**src/rtl/eviction_policy_pkg.sv**
```systemverilog
// Shared types and helpers for the per-set eviction policy engines.
package eviction_policy_pkg;

    // Widest way vector the helpers handle; callers zero-extend into this.
    localparam int unsigned MAX_WAYS = 64;

    typedef logic [MAX_WAYS-1:0] way_vec_t;

    typedef enum logic [1:0] {
        IDLE    = 2'd0,
        COMPUTE = 2'd1,
        READY   = 2'd2
    } state_e;

    // Heap-style tree indexing: node i has children 2i+1 and 2i+2.
    function automatic int unsigned node_parent(input int unsigned node);
        return (node - 1) / 2;
    endfunction

    function automatic int unsigned node_left(input int unsigned node);
        return 2 * node + 1;
    endfunction

    function automatic int unsigned node_right(input int unsigned node);
        return 2 * node + 2;
    endfunction

    // Exactly one bit set.
    function automatic logic is_onehot(input way_vec_t v);
        return (v != '0) && ((v & (v - way_vec_t'(1))) == '0);
    endfunction

    // Index of the set bit; only meaningful for a one-hot input.
    function automatic int unsigned onehot_to_idx(input way_vec_t v);
        int unsigned idx;
        idx = 0;
        for (int unsigned i = 0; i < MAX_WAYS; i++) begin
            if (v[i]) begin
                idx = i;
            end
        end
        return idx;
    endfunction

    function automatic way_vec_t idx_to_onehot(input int unsigned idx);
        return way_vec_t'(1) << idx;
    endfunction

endpackage

```
**src/rtl/plru_tree.sv**
```systemverilog
// Tree pseudo-LRU bits for one set: path updates on access, combinational victim walk.
module plru_tree
    import eviction_policy_pkg::*;
#(
    parameter int unsigned NUM_WAYS = 8,
    localparam int unsigned IDX_W   = $clog2(NUM_WAYS)
) (
    input  logic             clk,
    input  logic             reset,
    input  logic             hit_i,
    input  logic [IDX_W-1:0] hit_idx_i,
    input  logic             alloc_i,
    input  logic [IDX_W-1:0] alloc_idx_i,
    output logic [IDX_W-1:0] victim_idx_c_o
);

    localparam int unsigned TREE_W = NUM_WAYS - 1;
    localparam int unsigned LEVELS = IDX_W;

    logic [TREE_W-1:0] tree_q;
    logic [TREE_W-1:0] tree_d;

    // Point every node on the path to 'way' at the opposite subtree.
    function automatic logic [TREE_W-1:0] touch(input logic [TREE_W-1:0] bits,
                                                 input logic [IDX_W-1:0]  way);
        logic [TREE_W-1:0] r;
        logic [TREE_W-1:0] m;
        int unsigned       node;
        int unsigned       par;
        r    = bits;
        node = TREE_W + 32'(way);
        for (int unsigned l = 0; l < LEVELS; l++) begin
            par = node_parent(node);
            m   = TREE_W'(1) << par;
            // Odd heap index is a left child, so the victim side becomes right.
            if (node[0]) begin
                r = r | m;
            end else begin
                r = r & ~m;
            end
            node = par;
        end
        return r;
    endfunction

    // Follow the bits from the root: 0 goes left, 1 goes right.
    function automatic logic [IDX_W-1:0] walk(input logic [TREE_W-1:0] bits);
        logic [TREE_W-1:0] sel;
        int unsigned       node;
        node = 0;
        for (int unsigned l = 0; l < LEVELS; l++) begin
            sel  = bits >> node;
            node = sel[0] ? node_right(node) : node_left(node);
        end
        return IDX_W'(node - TREE_W);
    endfunction

    // Hit is applied first so allocate wins on any shared node.
    always_comb begin
        tree_d = tree_q;
        if (hit_i) begin
            tree_d = touch(tree_d, hit_idx_i);
        end
        if (alloc_i) begin
            tree_d = touch(tree_d, alloc_idx_i);
        end
    end

    // Tree bit register.
    always_ff @(posedge clk) begin
        if (reset) begin
            tree_q <= '0;
        end else begin
            tree_q <= tree_d;
        end
    end

    assign victim_idx_c_o = walk(tree_q);

endmodule

```
**src/rtl/plru_eviction_policy.sv**
```systemverilog
// Per-set PLRU eviction engine: validity tracking, invalid-first victim choice, request FSM.
module plru_eviction_policy
    import eviction_policy_pkg::*;
#(
    parameter int unsigned NUM_WAYS      = 8,
    parameter int unsigned ADDRESS_WIDTH = 32
) (
    input  logic                clk,
    input  logic                reset,
    input  logic [NUM_WAYS-1:0] hitWay,
    input  logic                hit,
    input  logic [NUM_WAYS-1:0] missWay,
    input  logic                miss,
    input  logic [NUM_WAYS-1:0] allocateWay,
    input  logic                allocate,
    output logic [NUM_WAYS-1:0] evictionTarget,
    output logic                evictionReady,
    output logic                protocolError
);

    localparam int unsigned IDX_W = $clog2(NUM_WAYS);

    logic                hit_ok_c;
    logic                alloc_ok_c;
    logic                hit_bad_c;
    logic                alloc_bad_c;
    logic [IDX_W-1:0]    hit_idx_c;
    logic [IDX_W-1:0]    alloc_idx_c;
    logic [IDX_W-1:0]    victim_idx_c;
    logic [NUM_WAYS-1:0] free_c;
    logic [NUM_WAYS-1:0] pick_c;

    state_e              state_q;
    state_e              state_d;
    logic [NUM_WAYS-1:0] valid_q;
    logic [NUM_WAYS-1:0] valid_d;
    logic [NUM_WAYS-1:0] target_q;
    logic [NUM_WAYS-1:0] target_d;
    logic                ready_q;
    logic                ready_d;
    logic                perr_q;
    logic                perr_d;

    // The miss way vector and address width are part of the shared interface only.
    logic unused_c;
    assign unused_c = ^{missWay, ADDRESS_WIDTH[0]};

    // Strobe qualification: malformed way vectors are dropped and flagged.
    always_comb begin
        hit_ok_c    = hit      &&  is_onehot(MAX_WAYS'(hitWay));
        hit_bad_c   = hit      && !is_onehot(MAX_WAYS'(hitWay));
        alloc_ok_c  = allocate &&  is_onehot(MAX_WAYS'(allocateWay));
        alloc_bad_c = allocate && !is_onehot(MAX_WAYS'(allocateWay));
        hit_idx_c   = IDX_W'(onehot_to_idx(MAX_WAYS'(hitWay)));
        alloc_idx_c = IDX_W'(onehot_to_idx(MAX_WAYS'(allocateWay)));
    end

    plru_tree #(
        .NUM_WAYS (NUM_WAYS)
    ) u_tree (
        .clk            (clk),
        .reset          (reset),
        .hit_i          (hit_ok_c),
        .hit_idx_i      (hit_idx_c),
        .alloc_i        (alloc_ok_c),
        .alloc_idx_i    (alloc_idx_c),
        .victim_idx_c_o (victim_idx_c)
    );

    // Victim choice: lowest-index invalid way, otherwise the tree victim.
    always_comb begin
        free_c = ~valid_q;
        if (|free_c) begin
            pick_c = free_c & (~free_c + NUM_WAYS'(1));
        end else begin
            pick_c = NUM_WAYS'(idx_to_onehot(32'(victim_idx_c)));
        end
    end

    // Next-state logic for the request FSM, valid bits and output registers.
    always_comb begin
        state_d  = state_q;
        target_d = target_q;
        ready_d  = ready_q;
        valid_d  = valid_q;
        perr_d   = hit_bad_c | alloc_bad_c;

        if (alloc_ok_c) begin
            valid_d = valid_q | allocateWay;
        end

        unique case (state_q)
            IDLE: begin
                if (miss) begin
                    state_d = COMPUTE;
                end
            end
            COMPUTE: begin
                state_d  = READY;
                target_d = pick_c;
                ready_d  = 1'b1;
            end
            READY: begin
                if (alloc_ok_c) begin
                    state_d  = IDLE;
                    target_d = '0;
                    ready_d  = 1'b0;
                end
            end
            default: begin
                state_d  = IDLE;
                target_d = '0;
                ready_d  = 1'b0;
            end
        endcase
    end

    // State and output registers.
    always_ff @(posedge clk) begin
        if (reset) begin
            state_q  <= IDLE;
            valid_q  <= '0;
            target_q <= '0;
            ready_q  <= 1'b0;
            perr_q   <= 1'b0;
        end else begin
            state_q  <= state_d;
            valid_q  <= valid_d;
            target_q <= target_d;
            ready_q  <= ready_d;
            perr_q   <= perr_d;
        end
    end

    assign evictionTarget = target_q;
    assign evictionReady  = ready_q;
    assign protocolError  = perr_q;

endmodule

```
**config.mk**
```make
export PLATFORM = ihp-sg13g2
export DESIGN_NAME = plru_eviction_policy
export DESIGN_NICKNAME = d
export VERILOG_FILES = /design/src/rtl/eviction_policy_pkg.sv /design/src/rtl/plru_tree.sv /design/src/rtl/plru_eviction_policy.sv
export SDC_FILE = /design/constraint.sdc
export NUM_CORES = 1
export LEC_CHECK = 0
export BUFFER_PORTS_ARGS = -buffer_cell sg13g2_buf_2
export CAP_MARGIN = 20
export CORE_MARGIN = 20
export CORE_UTILIZATION = 50
export DETAILED_ROUTE_END_ITERATION = 7
export GPL_TIMING_DRIVEN = 0
export PLACE_DENSITY_LB_ADDON = 0.08
export SLEW_MARGIN = 20
export SYNTH_ARGS = -nofsm -noshare
export SYNTH_HDL_FRONTEND = slang
export SYNTH_SLANG_ARGS = --single-unit
```
**constraint.sdc**
```tcl
create_clock -name clk -period 1.1 [get_ports clk]
set_input_delay 0.11 -clock clk [delete_from_list [all_inputs] [get_ports clk]]
set_output_delay 0.11 -clock clk [all_outputs]
set_load 0.02 [all_outputs]
```
==> results of run 1 <==
==> power groups by stage <==
| stage | sequential, mW | clock (mW) | combinational, mW |
|---|---|---|---|
| global route | 1.35 | 0.409 | 0.207 |
| floorplan | 1.37 | 0 | 0.0847 |
| finish | 1.35 | 0.375 | 0.186 |
| CTS | 1.35 | 0.381 | 0.161 |
| global placement | 1.37 | 0 | 0.152 |
| detailed placement | 1.37 | 0 | 0.157 |
==> per-layer routing <==
| layer | global-route usage, % | up-vias | wire length (um) |
|---|---|---|---|
| Metal1 | - | 870 | - |
| Metal5 | 0 | - | 0 |
| Metal2 | 15.8 | 719 | 3410 |
| Metal3 | 9.12 | 57 | 2460 |
| Metal4 | 0 | 0 | 300 |
==> worst max-delay path, delay by kind of cell (launching register included) <==
| family | cells | cell delay [ns] |
|---|---|---|
| simple gates | 4 | 0.60 |
| flops | 1 | 0.22 |
| compound gates | 2 | 0.17 |
==> sequential cells by signal, indices dropped and copies added, names as in the netlist <==
register        count
state_q             2
evictionReady       1
u_tree.tree_q       7
protocolError       1
evictionTarget      8
valid_q             8
==> cell type report <==
class	instances	area, sq um
Buffer	4	68.9
Clock buffer	5	72.6
Clock inverter	1	5.44
Fill cell	274	1630
Inverter	19	103
Multi-Input combinational cell	153	1570
Sequential cell	27	1330
Tie cell	27	196
Timing Repair Buffer	50	541
==> synth_stat cells (4+ instances only) <==
library cell,instances,share of area (%)
o21ai_1,23,7.0
a221oi_1,4,1.9
nor2b_1,8,2.4
a21o_1,4,1.7
or2_1,7,2.1
nand2_1,24,5.8
nand2b_1,6,1.8
nor2_1,15,3.6
a21oi_1,17,5.1
dfrbpq_1,27,44
nand3_1,6,1.8
nand4_1,6,2.2
inv_1,19,3.5
nor4_1,6,2.2
and3_1,4,1.7
==> through the flow <==
step | TNS, ns | worst slack [ns] | utilization (%) | hold slack (ns) | cell area (sq um)
finish | -0.0335 | -0.0151 | 70.5 | 0.0732 | 3890
global route | -0.452 | -0.0737 | 70.5 | 0.0662 | 3890
CTS | 0 | 0.000212 | 65.6 | 0.0707 | 3620
detailed placement | -4.27 | -0.412 | 63.0 | 0.278 | 3480
global placement | -2.69 | -0.170 | 62.5 | 0.278 | 3450
floorplan | 0 | 0.0300 | - | 0.191 | 3180
==> repair_timing <==
item	CTS	global route
resized for setup	5	24
hold endpoints to repair	0	0
setup buffers	3	14
setup endpoints to repair	11	20
pin swaps	5	16
==> cells by family after synthesis <==
kind of cell,count (synthesis),share of synthesized area [%]
DFF,27,44.2
and+or+nand+nor,99,31.2
buffers and inverters,23,5.45
AOI/OAI and AO/OA,49,16.1
muxes,3,1.88
other,1,0.242
xor gates and xnor gates,2,0.969
==> final timing paths <==
kind	to	slack [ns]	cells after the start
min reg2reg	evictionTarget[6]	0.30	2
max	evictionTarget[3]	-0.02	6
min	state_q[0]	0.07	2
max reg2reg	evictionTarget[3]	-0.02	6
==> impl_metrics.csv, run 1 <==
group,metric,value,unit
outcome,outcome,"finished, violations left",
final_layout,stdcell_count,286,
placed_design,hpwlAfterDp,4.59,mm
worst_setup_path,startpoint,"valid_q[1]",
worst_setup_path,required,1.16,ns
run,drv_cap,0,
routing,drc,0,
final_layout,layout_commonest_cell,"tiehi",
worst_hold_path,hold_start,"miss",
logic_synthesis,ys_types,33,
placed_design,gp_congestion,0.490,
outcome,violations,"negative setup slack",
timing,setup_violations,3,
placed_design,placed_cells,263,
timing,finalCritPeriodShare,101,%
worst_setup_path,worstReg2RegStart,"valid_q[1]",
floorplanning,fp-row-count,19,
logic_synthesis,yosys_warnings,1,
power,seqPwrFrac,70.7,%
worst_setup_path,slowest_delay,0.24,ns
floorplanning,die_x,117,um
timing,grt_setup_unrepaired,"yes",
clock_tree,cts_num_sinks,27,
worst_setup_path,critPathLaunchType,"register",
power,clockPowerShare,19.6,%
timing,final-max-slew-violation-count,0,
power,p_leak,122,nW
timing,worst_slew_pin_slew,0.284,ns
logic_synthesis,synth-main-ff-cell,"dfrbpq_1",
worst_setup_path,path_max_fanout,5,
logic_synthesis,ys_ff_latch,27,
power,p_sw_share,16.5,%
logic_synthesis,seq_area_frac_synth,44.2,%
global_route,grt_max_degree,9,
power,ir_drop,4.07,mV
final_layout,areaGrowthSynthToFinish,29.9,%
routing,vias,1646,
routing,drtIter0Drc,94,
floorplanning,die_area,13800,sq um
final_layout,final_cell_mix,"tiehi (27), buf_2 (26), dfrbpq_1 (24)",
power,p_sw,316,uW
clock_tree,cts_tree,"done",
worst_hold_path,worstHoldPathType,"in -> reg",
timing,drv_fanout,0,
timing,max_freq,897,MHz
routing,ant_nets,0,
routing,post_drt_wl_per_cell,21.5,um
clock_tree,cts_buffer_depth,2,
floorplanning,ios,39,
clock_tree,path_clk_slew,0.05,ns
global_route,grt_pass1_wl,9.42,mm
final_layout,drive_above_1_share,22.4,%
logic_synthesis,synthesis.instances,204,
worst_setup_path,cp_slowest_cell,"nor4_2",
final_layout,nNetsFinal,316,
global_route,overflow,0,
timing,relSlewSlack,88.7,%
clock_tree,clock_latency,0.19,ns
global_route,track_usage,6.01,%
clock_tree,h-tree-depth,2,
timing,hold_violations,0,
clock_tree,holdBufCountCts,0,
routing,wl,6.16,mm
power,power_density,492,nW/um^2
worst_setup_path,cp-end-kind,"register",
power,combPwrFrac,9.7,%
global_route,antenna_found_initial,0,
floorplanning,tap_cells,0,
timing,finalCriticalPeriod,1.12,ns
floorplanning,core_area,5520,sq um
logic_synthesis,avgSynthCellArea,14.7,sq um
power,total_power,1.91,mW
final_layout,antenna_cells,0,
timing,worst_slack,-0.0151,ns
floorplanning,start_util,54.3,%
routing,firstDrtPassIters,4,
power,p_int,1.60,mW
clock_tree,numCtsBuffers,5,
worst_setup_path,worstPathCellList,"nand4_1 -> nor4_2 -> nand2_1 -> o21ai_1 -> nand2_1 -> o21ai_1",
worst_setup_path,crit_arrival,1.17,ns
placed_design,port_buffers,29,
global_route,first_global_vias,1583,
timing,clock_skew,0.00178,ns
floorplanning,fp.dieH,117,um
logic_synthesis,syn-cell-area,3000,sq um
routing,avgViaCountPerCell,5.76,
worst_setup_path,worstSetupPathType,"reg -> reg",
clock_tree,clockRootBuffer,"buf_4",
Power figures use the tool's default switching activity.
==> run 2: changes to the inputs <==
--- a/config.mk
+++ b/config.mk
@@ -5,6 +5,7 @@
 export SDC_FILE = /design/constraint.sdc
 export NUM_CORES = 1
 export LEC_CHECK = 0
+export ABC_AREA = 1
 export BUFFER_PORTS_ARGS = -buffer_cell sg13g2_buf_2
 export CAP_MARGIN = 20
 export CORE_MARGIN = 20
@@ -15,4 +16,5 @@
 export SLEW_MARGIN = 20
 export SYNTH_ARGS = -nofsm -noshare
 export SYNTH_HDL_FRONTEND = slang
+export SYNTH_HIERARCHICAL = 1
 export SYNTH_SLANG_ARGS = --single-unit
==> run 2 against run 1 <==
Compared with the run above:
- the flow still finishes with violations (negative setup slack)
- largest power group unchanged
- register-to-register slack barely moved
- largest cell class unchanged
- highest routed layer unchanged
- clock power barely moved
- core utilization fell by 3.0 points
==> impl_metrics.csv, run 2 <==
group,metric,value,unit
outcome,outcome,"finished, violations left",
outcome,violations,"negative setup slack",
global_route,first_global_vias,1661,
timing,grt_setup_unrepaired,"yes",
floorplanning,ios,39,
routing,post_drt_wl_per_cell,17.4,um
worst_hold_path,worstHoldPathType,"in -> reg",
worst_setup_path,required,1.17,ns
logic_synthesis,yosys.area_share.simple,36.6,%
floorplanning,core_area,5950,sq um
timing,max_freq,897,MHz
logic_synthesis,synthesis.instances,251,
worst_setup_path,crit_arrival,1.19,ns
clock_tree,cts_num_sinks,27,
clock_tree,path_clk_slew,0.05,ns
logic_synthesis,syn-cell-area,3140,sq um
logic_synthesis,synth-main-ff-cell,"dfrbpq_1",
power,ir_drop,6.37,mV
timing,setup_violations,4,
clock_tree,clock_latency,0.20,ns
worst_setup_path,critPathLaunchType,"register",
logic_synthesis,yosys_warnings,4,
final_layout,antenna_cells,0,
routing,drtIter0Drc,51,
logic_synthesis,synth_compound_area_share,12.1,%
timing,hold_violations,0,
clock_tree,holdBufCountCts,0,
final_layout,layout_commonest_cell,"nand2_1",
power,p_leak,137,nW
logic_synthesis,synth_comb_area_leader,"simple AND/OR/NAND/NOR gates",
worst_setup_path,cp-end-kind,"register",
logic_synthesis,synth.most_common_cell,"nand2_1",
timing,setup_tns,-0.0447,ns
clock_tree,numCtsBuffers,5,
power,power_density,471,nW/um^2
timing,finalCriticalPeriod,1.12,ns
run,drv_cap,0,
logic_synthesis,synth.mux.area_fraction,0,%
logic_synthesis,synthTopCellsByArea,"dfrbpq_1 (42%), nand2_1 (15%), a21oi_1 (9.2%)",
routing,wl,5.77,mm
placed_design,placed_area,3650,sq um
floorplanning,start_util,52.7,%
logic_synthesis,ys_types,24,
final_layout,areaGrowthSynthToFinish,28.0,%
final_layout,final_cell_mix,"nand2_1 (58), inv_1 (33), buf_2 (28)",
clock_tree,h-tree-depth,2,
timing,finalCritPeriodShare,101,%
logic_synthesis,seq_area_frac_synth,42.1,%
routing,drc,0,
global_route,track_usage,5.65,%
worst_setup_path,path_max_fanout,7,
clock_tree,cts_buffer_depth,2,
timing,drv_fanout,0,
global_route,overflow,0,
timing,hold_ws,0.0678,ns
final_layout,nNetsFinal,361,
placed_design,hpwlAfterDp,4.47,mm
worst_setup_path,worstSetupPathType,"reg -> reg",
logic_synthesis,synth_xor_area_share,0.925,%
clock_tree,cts_tree,"done",
logic_synthesis,synth_top_area_share,42.1,%
clock_tree,clockRootBuffer,"buf_4",
timing,worst_slew_pin_slew,0.256,ns
floorplanning,die_area,14200,sq um
timing,worst_slack,-0.0150,ns
floorplanning,die_x,119,um
routing,vias,1678,
timing,clock_skew,0.00396,ns
routing,ant_nets,0,
floorplanning,fp-row-count,20,
routing,avgViaCountPerCell,5.07,
logic_synthesis,yosysTopAreaCell,"dfrbpq_1",
logic_synthesis,ys_ff_latch,27,
logic_synthesis,avgSynthCellArea,12.5,sq um
routing,firstDrtPassIters,4,
global_route,grt_pass1_wl,9.06,mm
global_route,grt_max_degree,9,
floorplanning,fp.dieH,119,um
timing,final-max-slew-violation-count,0,
final_layout,fin_area,4020,sq um
power,total_power,1.89,mW
floorplanning,tap_cells,0,
placed_design,gp_congestion,0.511,
timing,relSlewSlack,89.8,%
logic_synthesis,ys_top_cells_by_count,"nand2_1 (64), inv_1 (33), a21oi_1 (32)",
placed_design,port_buffers,30,
global_route,antenna_found_initial,0,
final_layout,drive_above_1_share,26.6,%
==> run 2: cell count changes after synthesis, sizes merged, moves of 10 or more <==
cell,delta
nand2,+45
o21ai,-16
nand3,+13
a21oi,+15
inv,+19
nor2,+10
==> run 2: stage by stage <==
step           util [%]  worst slack (ns)  std cells
2_1_floorplan         -           -0.0296        276
3_3_place_gp       60.7            -0.238        306
3_5_place_dp       61.3            -0.354        311
4_1_cts            63.2           0.00489        321
5_1_grt            67.5            -0.116        331
6_report           67.5           -0.0150        331
==> run 2: path summary, 6_finish.rpt <==
path,start,endpoint,slack [ns],cells past startpoint
worst max-delay path,valid_q[0],evictionTarget[6],-0.02,8
worst min-delay path,miss,state_q[0],0.07,3
worst max register to register,valid_q[0],evictionTarget[6],-0.02,8
worst min register to register,valid_q[7],valid_q[7],0.30,2
==> run 2: cell type report <==
type / instances / area [sq um]
multi-input combinational: 181 / 1660
clock inverter: 1 / 5.44
sequential: 27 / 1330
tie: 27 / 196
buffer: 3 / 21.8
fill: 322 / 1930
timing repair buffer: 49 / 510
clock buffer: 5 / 72.6
inverter: 38 / 221
==> run 2: layer usage <==
| layer | global-route usage, % | routed length (um) | up-vias |
|---|---|---|---|
| Metal1 | - | - | 945 |
| Metal2 | 12.8 | 2970 | 717 |
| Metal3 | 10.1 | 2750 | 16 |
| Metal4 | 0 | 54 | 0 |
| Metal5 | 0 | 0 | - |
==> run 2: critical path, stage by stage (launching register included) <==
cell	delay (ns)
dfrbpq_2	0.23
nand2_2	0.06
nor3_2	0.13
nand3_1	0.14
nor2b_2	0.15
nand3_1	0.11
nand2_1	0.05
nand2_1	0.05
a21oi_1	0.07
==> run 2: cell families after synthesis <==
| logic type | Yosys count |
|---|---|
| and+or+nand+nor | 138 |
| AOI/OAI and AO/OA | 41 |
| buffers and inverters | 41 |
| DFF | 27 |
| xor gates and xnor gates | 2 |
| other | 2 |
==> run 2: power breakdown <==
part	internal [mW]	switching [mW]
logic	0.0734	0.105
registers	1.34	0.00395
clock network	0.171	0.201
total	1.58	0.309
==> run 2: timing repair <==
item,4_1_cts,5_1_grt
resized for setup,3,30
setup endpoints to repair,13,15
setup buffers,4,11
pin swaps,4,28
==> run 3: changes to the inputs <==
--- a/config.mk
+++ b/config.mk
@@ -10,11 +10,14 @@
 export CAP_MARGIN = 20
 export CORE_MARGIN = 20
 export CORE_UTILIZATION = 50
+export CTS_CLUSTER_DIAMETER = 120
 export DETAILED_ROUTE_END_ITERATION = 7
 export GPL_TIMING_DRIVEN = 0
+export MAX_ROUTING_LAYER = Metal4
 export PLACE_DENSITY_LB_ADDON = 0.08
 export SLEW_MARGIN = 20
 export SYNTH_ARGS = -nofsm -noshare
 export SYNTH_HDL_FRONTEND = slang
 export SYNTH_HIERARCHICAL = 1
 export SYNTH_SLANG_ARGS = --single-unit
+export TNS_END_PERCENT = 20
==> run 3 against run 2 <==
Compared with the run above:
- the run now ends clean
- sequential share of layout area grew 0.59 points
- via count is 0.72% higher
- clock power about the same
- non-clock buffer count stayed put
- first-iteration DRC count is 61% higher
- critical path type is now in -> reg
- largest cell class unchanged
==> impl_metrics.csv, run 3 (synthesis gave the netlist of run 2 again) <==
group,metric,value,unit
outcome,outcome,"finished, final reports clean",
floorplanning,fp-row-count,20,
placed_design,gp_congestion,0.632,
worst_setup_path,path_delay_family,"simple AND/OR/NAND/NOR gates",
global_route,grt_pass1_wl,9.28,mm
global_route,grt_max_degree,9,
final_layout,final_cell_mix,"nand2_1 (60), inv_1 (34), a21oi_1 (31)",
worst_setup_path,critPathLaunchType,"input port",
global_route,first_global_vias,1730,
worst_setup_path,cp_slowest_cell,"a221oi_1",
worst_setup_path,slowest_delay,0.17,ns
timing,drv_fanout,0,
worst_setup_path,required,1.19,ns
global_route,track_usage,8.04,%
worst_hold_path,worstHoldPathType,"in -> reg",
power,seqPwrFrac,70.9,%
power,power_density,481,nW/um^2
final_layout,nNetsFinal,361,
routing,vias,1690,
power,p_int,1.58,mW
routing,ant_nets,0,
global_route,overflow,0,
clock_tree,numCtsBuffers,5,
power,total_power,1.90,mW
global_route,antenna_found_initial,0,
routing,wl,5.90,mm
final_layout,stdcell_count,331,
power,p_sw_share,16.4,%
timing,hold_violations,0,
run,drv_cap,0,
power,p_sw,312,uW
placed_design,placed_cells,311,
placed_design,placed_area,3650,sq um
floorplanning,start_util,52.7,%
worst_setup_path,worstPathCellList,"buf_16 -> nor2_2 -> nand2_2 -> a221oi_1 -> nand3_1 -> nor2b_2 -> inv_4 -> nor2_2 -> nand2_2 -> nand2_1 -> nor2b_1 -> nor2b_1",
clock_tree,clockRootBuffer,"buf_4",
floorplanning,ios,39,
final_layout,final_core_utilization,66.3,%
floorplanning,die_x,119,um
timing,worst_slew_pin_slew,0.256,ns
clock_tree,cts_num_sinks,27,
clock_tree,holdBufCountCts,0,
routing,drtIter0Drc,82,
power,combPwrFrac,9.4,%
routing,avgViaCountPerCell,5.11,
power,clockPowerShare,19.7,%
clock_tree,cts_buffer_depth,2,
routing,firstDrtPassIters,4,
worst_setup_path,crit_buf_inv,2,
placed_design,port_buffers,30,
timing,clock_skew,0.00498,ns
routing,post_drt_wl_per_cell,17.8,um
clock_tree,clock_latency,0.20,ns
floorplanning,die_area,14200,sq um
power,ir_drop,3.77,mV
floorplanning,fp.dieH,119,um
timing,grt_setup_unrepaired,"yes",
timing,setup_tns,0,ns
worst_setup_path,cp-end-kind,"register",
timing,relSlewSlack,89.8,%
final_layout,layout_commonest_cell,"nand2_1",
routing,drc,0,
final_layout,drive_above_1_share,22.1,%
placed_design,hpwlAfterDp,4.50,mm
final_layout,fill_cells,329,
timing,finalCriticalPeriod,1.09,ns
timing,final-max-slew-violation-count,0,
clock_tree,cts_tree,"done",
final_layout,areaGrowthSynthToFinish,25.6,%
floorplanning,core_area,5950,sq um
worst_setup_path,path_max_fanout,5,
power,p_leak,141,nW
worst_setup_path,crit_arrival,1.18,ns
worst_setup_path,worstSetupPathType,"in -> reg",
timing,finalCritPeriodShare,99.1,%
timing,setup_violations,0,
final_layout,antenna_cells,0,
final_layout,fin_area,3940,sq um
clock_tree,path_clk_slew,0.05,ns
clock_tree,h-tree-depth,2,
floorplanning,tap_cells,0,
timing,max_freq,917,MHz
-- run 3: area by class of cell --
class / instances / area [sq um] / share of cell area, %
sequential: 27 / 1330 / 33.7
multi-input combinational: 181 / 1610 / 40.8
tie: 27 / 196 / 4.97
timing repair buffer: 49 / 492 / 12.5
clock inverter: 1 / 5.44 / 0.138
clock buffer: 5 / 72.6 / 1.84
inverter: 38 / 220 / 5.57
buffer: 3 / 21.8 / 0.552
-- run 3: tightest hold or removal path, cell delays in order --
cell    delay [ns]
buf_2         0.06
inv_1         0.03
nor3_1        0.03
-- run 3: timing repair --
| item | in CTS | in global routing |
|---|---|---|
| setup buffers | 4 | 10 |
| endpoints found under the setup margin | 8 | 15 |
| pin swaps | 3 | 10 |
| resized for setup | 3 | 13 |
| gates cloned | 0 | 0 |
-- run 3: power groups by stage --
stage	Clock [mW]	Sequential [mW]	Combinational, mW
after floorplan	0	1.37	0.0845
after global placement	0	1.36	0.149
final	0.374	1.34	0.178
after CTS	0.387	1.34	0.160
after global routing	0.414	1.34	0.199
after detailed placement	0	1.36	0.158
-- run 3: through the flow --
stage | hold slack, ns | worst slack (ns)
floorplan | 0.163 | -0.0296
detailed placement | 0.275 | -0.340
global placement | 0.263 | -0.237
finish | 0.0694 | 0.00975
CTS | 0.0675 | 0.00765
global route | 0.0656 | -0.156
-- run 3: path summary, 6_finish.rpt --
check,start,to,slack [ns],cells past startpoint
setup / recovery,hitWay[4],u_tree/tree_q[3],0.01,12
hold / removal,miss,state_q[0],0.07,3
setup reg to reg,valid_q[0],evictionTarget[5],0.01,8
hold reg to reg,evictionTarget[2],evictionTarget[2],0.30,2
-- run 3: metal layers --
layer   vias up  GRT usage [%]  part of all wire (%)  wire length, um
Metal1      946              -                     -                -
Metal2      734           12.9                    52             3070
Metal3       10           10.4                    48             2810
Metal4        0              0                  0.29               17
Metal5        -              -                     0                0
